$ cat src/rtl/auth_pkg.sv
// Shared types and defaults for the access-control sequencer.
package auth_pkg;

    localparam int unsigned DEF_ADDR_W    = 12;
    localparam int unsigned DEF_PASS_W    = 16;
    localparam int unsigned DEF_CNT_W     = 4;
    localparam int unsigned DEF_MAX_TRIES = 3;
    localparam int unsigned DEF_READ_LAT  = 1;

    // Wide enough to count down the longest supported read latency
    localparam int unsigned WAIT_W = 2;

    localparam logic OP_LOGIN  = 1'b0;
    localparam logic OP_UNLOCK = 1'b1;

    localparam logic RW_READ  = 1'b0;
    localparam logic RW_WRITE = 1'b1;

    typedef enum logic [2:0] {
        IDLE,
        RD,
        WAIT,
        CHK,
        WR,
        RESP
    } state_t;

endpackage

$ cat src/rtl/auth_ctrl.sv
// Login/unlock sequencer: reads a user record, checks the password,
// updates try counter and lock bit, writes back, and returns grant/deny.
module auth_ctrl
    import auth_pkg::*;
#(
    parameter int unsigned ADDR_W    = DEF_ADDR_W,
    parameter int unsigned PASS_W    = DEF_PASS_W,
    parameter int unsigned CNT_W     = DEF_CNT_W,
    parameter int unsigned MAX_TRIES = DEF_MAX_TRIES,
    parameter int unsigned READ_LAT  = DEF_READ_LAT
) (
    input  logic              my_clk,
    input  logic              my_rst,
    input  logic              req_valid,
    output logic              req_ready,
    input  logic              req_op,
    input  logic [ADDR_W-1:0] req_user,
    input  logic [PASS_W-1:0] req_pass,
    output logic              resp_valid,
    input  logic              resp_ready,
    output logic              resp_grant,
    output logic              resp_admin,
    output logic              resp_locked,
    output logic              my_cs,
    output logic              my_pass_rw,
    output logic              my_admin_rw,
    output logic              my_lock_rw,
    output logic              my_count_rw,
    output logic [ADDR_W-1:0] my_addr,
    output logic [PASS_W-1:0] my_pass_in,
    output logic [CNT_W-1:0]  my_count_in,
    output logic              my_admin_in,
    output logic              my_lock_in,
    input  logic [PASS_W-1:0] my_pass_out,
    input  logic [CNT_W-1:0]  my_count_out,
    input  logic              my_admin_out,
    input  logic              my_lock_out
);

    state_t              state;
    logic                op_q;
    logic [ADDR_W-1:0]   user_q;
    logic [PASS_W-1:0]   pass_q;
    logic                admin_session;
    logic [WAIT_W-1:0]   wait_cnt;
    logic                cs_q;
    logic [CNT_W-1:0]    cnt_sat;
    logic                lock_hit;

    // Password and admin fields are never written by this controller
    assign my_pass_rw  = RW_READ;
    assign my_admin_rw = RW_READ;
    assign my_pass_in  = '0;
    assign my_admin_in = 1'b0;

    // Reset kills a write already on the bus in the same cycle
    assign my_cs = cs_q & ~my_rst;

    // Saturating next try count and lock decision for a failed login
    always_comb begin
        cnt_sat = my_count_out;
        if (my_count_out != {CNT_W{1'b1}}) begin
            cnt_sat = my_count_out + CNT_W'(1);
        end
        lock_hit = (32'(cnt_sat) >= MAX_TRIES);
    end

    // Sequencer with registered SRAM and response outputs
    always_ff @(posedge my_clk) begin
        if (my_rst) begin
            state         <= IDLE;
            req_ready     <= 1'b1;
            resp_valid    <= 1'b0;
            resp_grant    <= 1'b0;
            resp_admin    <= 1'b0;
            resp_locked   <= 1'b0;
            cs_q          <= 1'b0;
            my_count_rw   <= RW_READ;
            my_lock_rw    <= RW_READ;
            my_addr       <= '0;
            my_count_in   <= '0;
            my_lock_in    <= 1'b0;
            admin_session <= 1'b0;
            op_q          <= OP_LOGIN;
            user_q        <= '0;
            pass_q        <= '0;
            wait_cnt      <= '0;
        end else begin
            case (state)
                IDLE: begin
                    if (req_valid && req_ready) begin
                        op_q      <= req_op;
                        user_q    <= req_user;
                        pass_q    <= req_pass;
                        req_ready <= 1'b0;
                        if (req_op == OP_LOGIN) begin
                            state   <= RD;
                            cs_q    <= 1'b1;
                            my_addr <= req_user;
                        end else if (admin_session) begin
                            state       <= WR;
                            cs_q        <= 1'b1;
                            my_addr     <= req_user;
                            my_count_rw <= RW_WRITE;
                            my_lock_rw  <= RW_WRITE;
                            my_count_in <= '0;
                            my_lock_in  <= 1'b0;
                        end else begin
                            state      <= RESP;
                            resp_valid <= 1'b1;
                            resp_grant <= 1'b0;
                        end
                    end
                end

                RD: begin
                    cs_q     <= 1'b0;
                    my_addr  <= '0;
                    wait_cnt <= WAIT_W'(READ_LAT - 1);
                    state    <= (READ_LAT > 1) ? WAIT : CHK;
                end

                WAIT: begin
                    wait_cnt <= wait_cnt - WAIT_W'(1);
                    if (wait_cnt == WAIT_W'(1)) begin
                        state <= CHK;
                    end
                end

                CHK: begin
                    if (my_lock_out) begin
                        resp_locked <= 1'b1;
                        resp_valid  <= 1'b1;
                        state       <= RESP;
                    end else if (my_pass_out == pass_q) begin
                        resp_grant    <= 1'b1;
                        resp_admin    <= my_admin_out;
                        admin_session <= my_admin_out;
                        if (my_count_out != '0) begin
                            state       <= WR;
                            cs_q        <= 1'b1;
                            my_addr     <= user_q;
                            my_count_rw <= RW_WRITE;
                            my_count_in <= '0;
                        end else begin
                            resp_valid <= 1'b1;
                            state      <= RESP;
                        end
                    end else begin
                        admin_session <= 1'b0;
                        state         <= WR;
                        cs_q          <= 1'b1;
                        my_addr       <= user_q;
                        my_count_rw   <= RW_WRITE;
                        my_count_in   <= cnt_sat;
                        if (lock_hit) begin
                            my_lock_rw  <= RW_WRITE;
                            my_lock_in  <= 1'b1;
                            resp_locked <= 1'b1;
                        end
                    end
                end

                WR: begin
                    cs_q        <= 1'b0;
                    my_addr     <= '0;
                    my_count_rw <= RW_READ;
                    my_lock_rw  <= RW_READ;
                    my_count_in <= '0;
                    my_lock_in  <= 1'b0;
                    if (op_q == OP_UNLOCK) begin
                        resp_grant <= 1'b1;
                    end
                    resp_valid <= 1'b1;
                    state      <= RESP;
                end

                RESP: begin
                    if (resp_ready) begin
                        resp_valid  <= 1'b0;
                        resp_grant  <= 1'b0;
                        resp_admin  <= 1'b0;
                        resp_locked <= 1'b0;
                        req_ready   <= 1'b1;
                        state       <= IDLE;
                    end
                end

                default: begin
                    state <= IDLE;
                end
            endcase
        end
    end

endmodule

$ cat config.mk
export PLATFORM = asap7
export DESIGN_NAME = auth_ctrl
export DESIGN_NICKNAME = d
export VERILOG_FILES = /design/src/rtl/auth_pkg.sv /design/src/rtl/auth_ctrl.sv
export SDC_FILE = /design/constraint.sdc
export NUM_CORES = 1
export LEC_CHECK = 0
export ABC_AREA = 1
export BUFFER_PORTS_ARGS = -buffer_cell BUFx2_ASAP7_75t_R
export CORE_UTILIZATION = 55
export CORNER = WC
export DETAILED_ROUTE_END_ITERATION = 12
export PLACE_DENSITY_LB_ADDON = 0.2
export SYNTH_ARGS = -nofsm -noshare
export SYNTH_HDL_FRONTEND = slang
export SYNTH_SLANG_ARGS = --single-unit
$ cat constraint.sdc
# times in ps, capacitances in fF
create_clock -name my_clk -period 535 [get_ports my_clk]
set_input_delay 26.75 -clock my_clk [delete_from_list [all_inputs] [get_ports my_clk]]
set_output_delay 26.75 -clock my_clk [all_outputs]
set_load 1 [all_outputs]
==> results of run 1 <==
-- state kept, by name (all words and copies together) (netlist names), 2 cells and up --
signal / count
my_addr: 12
pass_q: 16
user_q: 12
my_count_in: 4
wait_cnt: 2
state: 3
-- metrics by stage --
step	worst slack (ps)	area, um2	hold WS [ps]	power (W)	cells
5_1_grt	41.7	67.5	0.479	0.000619	656
2_1_floorplan	104	55.3	43.9	0.000452	460
6_report	63.4	67.5	8.92	0.000597	656
4_1_cts	66.6	67.5	0.508	0.000598	655
3_5_place_dp	76.6	60.8	69.5	0.000488	581
3_3_place_gp	82.6	60.8	69.3	0.000485	581
-- critical path: cells and delay by family (launching register included) --
family / cells / cell delay (ps)
flip-flops: 1 / 120
AND/OR/NAND/NOR: 1 / 72
AO/OA/AOI/OAI: 3 / 168
buffers and inverters: 2 / 80
-- layout by cell type (no fill, tap or decap), types with 2 or more instances in the layout --
master    count
INVx1        59
AND3x1        8
XOR2x2       16
NOR3x1        2
TIELOx1      19
INVx3         3
NOR2x2        4
BUFx3         2
NOR2x1       35
AO21x1       18
AOI21x1      41
NAND2x1      19
OAI21x1      22
BUFx24        3
AND4x1        2
INVx2         6
DFFHQNx1     60
BUFx2       153
AO32x1       12
NAND3x1      13
NAND2x2      10
OA21x2       43
AND2x2       12
XNOR2x2      10
OR3x1         6
-- path summary, 6_finish.rpt --
kind	slack (ps)	startpoint	endpoint
worst max-delay path	63	state[0]	my_addr[7]
worst max register to register	63	state[0]	my_addr[7]
worst min register to register	77	my_lock_in	my_lock_in
worst min-delay path	9	req_op	op_q
-- final cells by class --
type                       count  share of cell area, %
timing repair buffer         147                   16.0
sequential                    60                   25.9
multi-input combinational    276                   45.7
clock buffer                  14                   3.39
inverter                      66                   4.45
clock inverter                 2                  0.216
tie                           19                   1.23
tap                           72                   3.11
-- cell families after synthesis --
family | share of synthesized area (%)
other cells | 0.0802
flops | 32.1
compound gates | 27.2
xor+xnor | 7.64
simple gates | 21.8
buf+inv | 11.2
-- power by group through the flow --
stage	registers, W	clock network, W	logic [W]
5_1_grt	0.000194	0.000113	0.000312
4_1_cts	0.000192	0.000109	0.000297
6_report	0.000192	0.000109	0.000296
3_5_place_dp	0.000198	0	0.000290
3_3_place_gp	0.000197	0	0.000288
2_1_floorplan	0.000195	0	0.000257
-- timing repair --
action                                  4_1_cts  5_1_grt
resized for setup                             0        0
endpoints found under the setup margin        0        0
hold buffers                                 58        1
endpoints found under the hold margin        42        1
-- per-layer routing --
layer / global-route usage, % / vias to the layer above
M1: - / 1674
M2: 19.5 / 2097
M3: 17.9 / 228
M4: 3.34 / 64
M5: 4.73 / 0
M6: 0 / 0
M7: 0 / -
-- cells in the mapped netlist (13+ instances only) --
| cell | count |
|---|---|
| DFFHQNx1 | 60 |
| INVx1 | 59 |
| OA21x2 | 43 |
| AOI21x1 | 41 |
| NOR2x1 | 35 |
| BUFx2 | 32 |
| OAI21x1 | 22 |
| NAND2x1 | 19 |
| AO21x1 | 18 |
| XOR2x2 | 16 |
| NAND3x1 | 13 |
==> out/qor.csv, run 1 <==
stage,metric,value,unit
critical_path,slowest_stage,DFFHQNx1,
timing,period_needed,472,ps
detailed_routing,drc,0,
floorplanning,fp.dieArea,143,um2
clocking,cts_sinks,60,
timing,fin_skew,9.74,ps
power,peakVddDrop,4060,uV
yosys,synthTopCellsByArea,"DFFHQNx1 32%, AOI21x1 8.8%, OA21x2 8.0%, NOR2x1 5.6%, INVx1 4.7%",
floorplanning,die_h,12.0,um
timing,setup_viol,0,
yosys,ys_ff_latch,60,
yosys,synth_seq_area_share,32.1,%
yosys,yosysWarnings,1,
detailed_routing,wl,1.03,mm
power,p_int,0.000374,W
critical_path,cp-end-kind,register,
clocking,cts_buffer_depth,2,
critical_path,critPathLaunchType,register,
detailed_routing,dr_wl_m4,103,um
clocking,clock-root-buffer,BUFx2,
yosys,synth.avg_cell_area,0.123,um2
layout,fill_cells,516,
timing,setup_tns,0,ps
placement,gp_congestion,0.579,
yosys,synthFlopType,DFFHQNx1,
power,power_frac_comb,49.6,%
critical_path,max_stage_delay,120,ps
detailed_routing,vias,4063,
power,switching_share,37.2,%
detailed_routing,wl_m3,481,um
timing,finalMaxSlewViolations,0,
global_routing,gr-total-overflow,0,
critical_path,path_cells,INVx2 > AND3x1 > INVx2 > AOI21x1 > OAI21x1 > AOI21x1,
floorplanning,initial_core_util,56.8,%
yosys,synthDistinctLibCells,28,
timing,max-slew-margin-rel,25.6,%
global_routing,grt_pass1_vias,3972,
layout,n_antenna_cell,0,
layout,fin_nets,634,
floorplanning,die_w,12.0,um
timing,worst_pin_slew,238,ps
timing,finalCritPeriodShare,88.1,%
layout,final-seq-area,17.5,um2
layout,fin_util,70.3,%
clocking,postCtsSetupBuffers,0,
global_routing,grt_max_degree,47,
detailed_routing,firstDrtPassIters,4,
clocking,cts.htree.levels,3,
detailed_routing,final_antenna_net_count,0,
power,clkPwrFrac,18.3,%
status,status,finished clean,
layout,multiInputGateArea,30.9,um2
yosys,synthArstFlopShare,0,%
global_routing,grt_usage,9.24,%
layout,layout-drive-gt1-share,45.9,%
floorplanning,fp-row-count,36,
timing,finalHoldViolations,0,
yosys,yosys.area.top_type,DFFHQNx1,
clocking,clk_pin_slew_worst_paths,54,ps
detailed_routing,dr.max_layer_used,M5,
power,switchingPower,0.000222,W
critical_path,r2r_cells,6,
power,power_density,8840,nW/um2
layout,area_growth,23.8,%
floorplanning,io_pins,99,
detailed_routing,wl_per_cell,1.57,um
critical_path,crit_fanout,12,
placement,portBuffers,79,
min_path,hp-class,input pin to register,
clocking,cts-buffers-inserted,9,
global_routing,grt_pass1_wl,1.68,mm
run,drv_cap,0,
placement,place_hpwl,761,um
power,leakagePower,780,nW
critical_path,timing.critical_path.arrival,542,ps
detailed_routing,drt_iter0_drc,78,
timing,rsz0062_at_grt,false,
detailed_routing,detail_route.vias_per_cell,6.19,
clocking,cts_tree,built,
clocking,worstSkewPairLatency,96,ps
critical_path,crit_required,606,ps
yosys,synthesis.area,54.6,um2
yosys,synthDominantCellAreaShare,32.1,%
yosys,syn-instance-count,442,
floorplanning,core_area,96.1,um2
timing,fmax,2120,MHz
critical_path,path_class,register to register,
detailed_routing,m2_length,380,um
power,p_seq_share,32.2,%
min_path,worstHoldPathCells,4,
Power figures use the tool's default switching activity.
==> inputs of run 2 (changes only) <==
CORE_UTILIZATION = 57   (was 55)
CTS_BUF_LIST = BUFx4_ASAP7_75t_R   (was not set)
==> run 2 against run 1 <==
Net effect:
- non-clock buffer count decreased by 8
- cell count decreased by 1.7%
- fmax decreased by 2.3%
- final area decreased by 2.5%
- critical endpoint unchanged
- count of clock-buffer cells in the layout decreased by 3
- register-to-register slack got worse by 11 ps
- combinational power about the same
- clock power decreased by 39%
- core utilization increased by 1.3 points
- largest cell class unchanged
- clock skew decreased by 2.6 ps
- wire length increased by 0.68%
- critical path depth unchanged
==> out/qor.csv, run 2 (synthesis gave the netlist of run 1 again) <==
stage,metric,value,unit
floorplanning,die_h,11.8,um
clocking,cts_resized,0,
detailed_routing,wl_per_cell,1.61,um
critical_path,max_stage_delay,114,ps
timing,setup_tns,0,ps
detailed_routing,firstDrtPassIters,4,
critical_path,slowest_stage,DFFHQNx1,
timing,period_needed,483,ps
detailed_routing,vias,4067,
critical_path,r2r-start,state[0],
placement,gp_congestion,0.583,
power,peakVddDrop,2840,uV
timing,finalMaxSlewViolations,0,
placement,dp_cells,579,
detailed_routing,final_antenna_net_count,0,
timing,worst_pin_slew,229,ps
global_routing,grt_max_degree,47,
detailed_routing,detail_route.vias_per_cell,6.31,
clocking,clock-root-buffer,BUFx4,
critical_path,cp-end-kind,register,
layout,layout-drive-gt1-share,45.0,%
clocking,cts_tree,built,
critical_path,crit_required,593,ps
detailed_routing,wl_m3,511,um
critical_path,r2r_setup_slack,52,ps
min_path,min_to,user_q[1],
min_path,min-delay-start,req_user[1],
critical_path,path_class,register to register,
power,leakagePower,747,nW
critical_path,reg2reg_to,my_addr[7],
floorplanning,die_w,11.8,um
layout,final_cell_mix,"136 x BUFx2, 60 x DFFHQNx1, 59 x INVx1",
critical_path,r2r_cells,6,
timing,setup_viol,0,
clocking,cts-buffers-inserted,9,
timing,fmax,2070,MHz
global_routing,grt_pass1_wl,1.72,mm
critical_path,crit_fanout,12,
floorplanning,fp.dieArea,139,um2
detailed_routing,dr_wl_m4,105,um
global_routing,gr-total-overflow,0,
detailed_routing,dr.max_layer_used,M5,
timing,finalCritPeriodShare,90.3,%
critical_path,cp.buffers_inverters,2,
layout,n_antenna_cell,0,
detailed_routing,m2_length,360,um
min_path,worstHoldPathCells,3,
timing,rsz0062_at_grt,false,
clocking,clk_pin_slew_worst_paths,32,ps
floorplanning,fp-row-count,35,
critical_path,path_cells,INVx2 > AND3x1 > INVx2 > AOI21x1 > OAI21x1 > AOI21x1,
critical_path,crit_family,compound AO/OA/AOI/OAI gates,
detailed_routing,drt_iter0_drc,41,
layout,stdcell_count,645,
critical_path,timing.critical_path.arrival,541,ps
layout,fin_nets,626,
timing,fin_skew,7.11,ps
placement,place_hpwl,781,um
timing,max-slew-margin-rel,28.4,%
status,status,finished clean,
clocking,cts_buffer_depth,2,
run,drv_cap,0,
min_path,hp-class,input pin to register,
floorplanning,core_area,91.9,um2
clocking,cts.htree.levels,3,
layout,area_growth,20.7,%
critical_path,critPathLaunchType,register,
power,power_density,8440,nW/um2
critical_path,path_depth,6,
floorplanning,io_pins,99,
timing,finalHoldViolations,0,
global_routing,grt_pass1_vias,4010,
layout,final_common_cell,BUFx2,
layout,reg.largest.list,"pass_q (16), my_addr (12), user_q (12)",
global_routing,grt_usage,9.45,%
layout,fill_cells,500,
floorplanning,initial_core_util,59.4,%
detailed_routing,drc,0,
clocking,worstSkewPairLatency,88,ps
clocking,cts_sinks,60,
layout,regMostFlops,pass_q,
layout,largest_reg_flops,16,
placement,portBuffers,79,
detailed_routing,wl,1.04,mm
## run 2: cell count changes in the layout (fill, tap and decap cells not counted), sizes merged
cell  before  now
BUF      161  150
INV       68   70
## run 2: where the power goes
group	total [W]	switching, W	internal (W)
logic	0.000296	0.000159	0.000136
clock network	0.0000669	0.0000366	0.0000303
registers	0.000193	0.0000220	0.000171
total	0.000556	0.000218	0.000337
## run 2: through the flow
step	util, %	cell area [um2]	hold slack [ps]	total power [W]	setup slack (ps)
after global routing	71.7	65.8	0.0476	0.000577	32.0
after floorplan	-	55.3	43.9	0.000452	104
after CTS	71.5	65.7	0.235	0.000556	57.1
after detailed placement	66.1	60.8	69.6	0.000488	64.8
after global placement	66.1	60.8	69.3	0.000485	77.2
final	71.7	65.8	2.03	0.000556	52.1
## run 2: area by class of cell
type                    instances  area (um2)  area share (%)
multi-input cells             276        30.9            46.9
flip-flops and latches         60        17.5            26.6
repair buffers                139        10.2            15.5
inverters                      66        3.00            4.56
well taps                      70        2.04            3.10
clock buffers                  11        1.12            1.71
tie cells                      19       0.831            1.26
clock inverters                 4       0.233           0.354
## run 2: worst reg2reg max path: stages, from the launching register on
cell	delay (ps)
DFFHQNx1	114
INVx2	28
AND3x1	83
INVx2	56
AOI21x1	108
OAI21x1	43
AOI21x1	22
## run 2: worst max path at each step
stage | start | endpoint | slack, ps
after floorplan | state[1] | my_count_in[2] | 104
after global placement | state[2] | my_addr[4] | 77
after detailed placement | state[0] | my_addr[7] | 65
after CTS | state[0] | my_addr[7] | 57
after global routing | state[0] | my_addr[7] | 32
final | state[0] | my_addr[7] | 52
## run 2: layer usage
layer / vias to the layer above / global-route usage [%]
M1: 1657 / -
M2: 2085 / 18.5
M3: 252 / 20.0
M4: 73 / 3.65
M5: 0 / 3.99
M6: 0 / 0
M7: - / 0
## run 2: what timing repair did
item                      in CTS  in global routing
setup buffers                  0                  0
hold endpoints to repair      29                  2
hold buffers                  49                  2
==> inputs of run 3 (changes only) <==
clock period = 513 ps   (was 535 ps; I/O delays follow)
==> run 3 against run 2 <==
Net effect:
- non-clock buffer count is 7 higher
- sequential power increased by 4%
- largest power group unchanged
- die area is the same
- worst hold slack got worse by 1.7 ps
- register-to-register slack got worse by 5 ps
- first-iteration DRC count rose by 140%
- largest cell class unchanged
- count of clock-buffer cells in the layout fell by 2
==> out/qor.csv, run 3 (synthesis gave the netlist of run 1 again) <==
stage,metric,value,unit
status,status,finished clean,
critical_path,r2r_setup_slack,47,ps
clocking,cts.htree.levels,3,
power,peakVddDrop,3420,uV
placement,gp_congestion,0.587,
power,p_seq_share,34.2,%
layout,fill_cells,491,
power,clkPwrFrac,13.0,%
clocking,cts-buffers-inserted,9,
critical_path,critPathLaunchType,register,
floorplanning,die_w,11.8,um
layout,area_growth,22.1,%
layout,final_common_cell,BUFx2,
timing,fmax,2150,MHz
timing,finalCritPeriodShare,90.8,%
timing,fin_skew,6.67,ps
power,leakagePower,761,nW
layout,final-seq-area,17.5,um2
detailed_routing,drt_iter0_drc,97,
timing,worst_pin_slew,228,ps
power,p_total,0.000588,W
layout,largest_reg_flops,16,
timing,finalHoldViolations,0,
detailed_routing,firstDrtPassIters,4,
critical_path,timing.critical_path.arrival,529,ps
clocking,cts_tree,built,
layout,layout-drive-gt1-share,45.8,%
detailed_routing,vias,4072,
layout,final_cell_mix,"142 x BUFx2, 60 x DFFHQNx1, 59 x INVx1",
timing,period_needed,466,ps
clocking,cts_sinks,60,
global_routing,gr-total-overflow,0,
layout,reg.largest.list,"pass_q (16), my_addr (12), user_q (12)",
placement,place_hpwl,779,um
floorplanning,initial_core_util,59.4,%
floorplanning,io_pins,99,
global_routing,grt_usage,9.58,%
detailed_routing,final_antenna_net_count,0,
floorplanning,fp-row-count,35,
detailed_routing,drc,0,
floorplanning,die_h,11.8,um
floorplanning,fp.dieArea,139,um2
layout,multiInputGateArea,30.9,um2
critical_path,path_class,register to register,
floorplanning,core_area,91.9,um2
global_routing,grt_pass1_vias,4033,
critical_path,crit_fanout,12,
timing,rsz0062_at_grt,false,
power,power_density,8820,nW/um2
layout,fin_util,72.5,%
layout,n_antenna_cell,0,
layout,regMostFlops,pass_q,
clocking,cts_buffer_depth,2,
global_routing,grt_pass1_wl,1.74,mm
power,switchingPower,0.000235,W
detailed_routing,detail_route.vias_per_cell,6.24,
critical_path,crit_required,576,ps
clocking,worstSkewPairLatency,91,ps
detailed_routing,wl,1.04,mm
critical_path,cp-end-kind,register,
clocking,clock-root-buffer,BUFx4,
min_path,hp-class,input pin to register,
run,drv_cap,0,
timing,max-slew-margin-rel,28.7,%
power,p_int,0.000352,W
placement,portBuffers,79,
timing,finalMaxSlewViolations,0,
detailed_routing,wl_per_cell,1.59,um
timing,setup_tns,0,ps
layout,fin_nets,633,
clocking,clk_pin_slew_worst_paths,35,ps
global_routing,grt_max_degree,38,
power,power_frac_comb,52.8,%
timing,setup_viol,0,
power,switching_share,39.9,%
## run 3: cell count changes in the layout (fill, tap and decap cells not counted), sizes merged
cell  delta
INV      +3
BUF      +5
## run 3: layer usage
layer | global-route usage (%) | routed length (um) | vias to the layer above
M2 | 19.4 | 371 | 2076
M1 | - | - | 1672
M3 | 20.1 | 509 | 255
M6 | 0 | 0 | 0
M4 | 3.80 | 104 | 69
M5 | 3.30 | 52 | 0
M7 | 0 | 0 | -
## run 3: worst max-delay path, stage by stage (launching register included)
cell,delay (ps)
DFFHQNx1,115
INVx2,29
AND3x1,70
INVx2,49
AOI21x1,108
OAI21x1,40
AOI21x1,21
## run 3: power by group through the flow
| stage | combinational (W) | sequential, W | clock, W |
|---|---|---|---|
| floorplan | 0.000268 | 0.000204 | 0 |
| detailed placement | 0.000304 | 0.000206 | 0 |
| finish | 0.000310 | 0.000201 | 0.0000763 |
| global route | 0.000328 | 0.000203 | 0.0000804 |
| CTS | 0.000311 | 0.000201 | 0.0000773 |
| global placement | 0.000302 | 0.000205 | 0 |
## run 3: final timing paths
check	to	startpoint	depth (start not counted)
setup / recovery	my_addr[0]	state[0]	6
hold / removal	my_count_in[0]	my_count_out[0]	4
setup reg to reg	my_addr[0]	state[0]	6
hold reg to reg	my_lock_in	my_lock_in	1
## run 3: cell type report
class | count | share of cell area, %
Multi-Input combinational cell | 276 | 46.4
Clock buffer | 9 | 1.38
Clock inverter | 7 | 0.941
Tie cell | 19 | 1.25
Timing Repair Buffer | 146 | 16.2
Sequential cell | 60 | 26.3
Tap cell | 70 | 3.06
Inverter | 66 | 4.51
## run 3: repair_timing
| item | in CTS | in global routing |
|---|---|---|
| setup buffers | 0 | 0 |
| hold buffers | 57 | 0 |
| gates resized for setup | 0 | 0 |
| endpoints found under the hold margin | 30 | 0 |
## run 3: per-stage QoR
step	cell area, um2	hold WS (ps)	std cells	worst slack (ps)
after detailed placement	60.9	68.4	580	56.4
after floorplan	55.3	42.8	460	82.3
after global routing	66.6	1.16	653	32.0
after CTS	66.6	0.129	653	48.1
final	66.6	0.326	653	47.4
after global placement	60.9	68.1	580	68.3
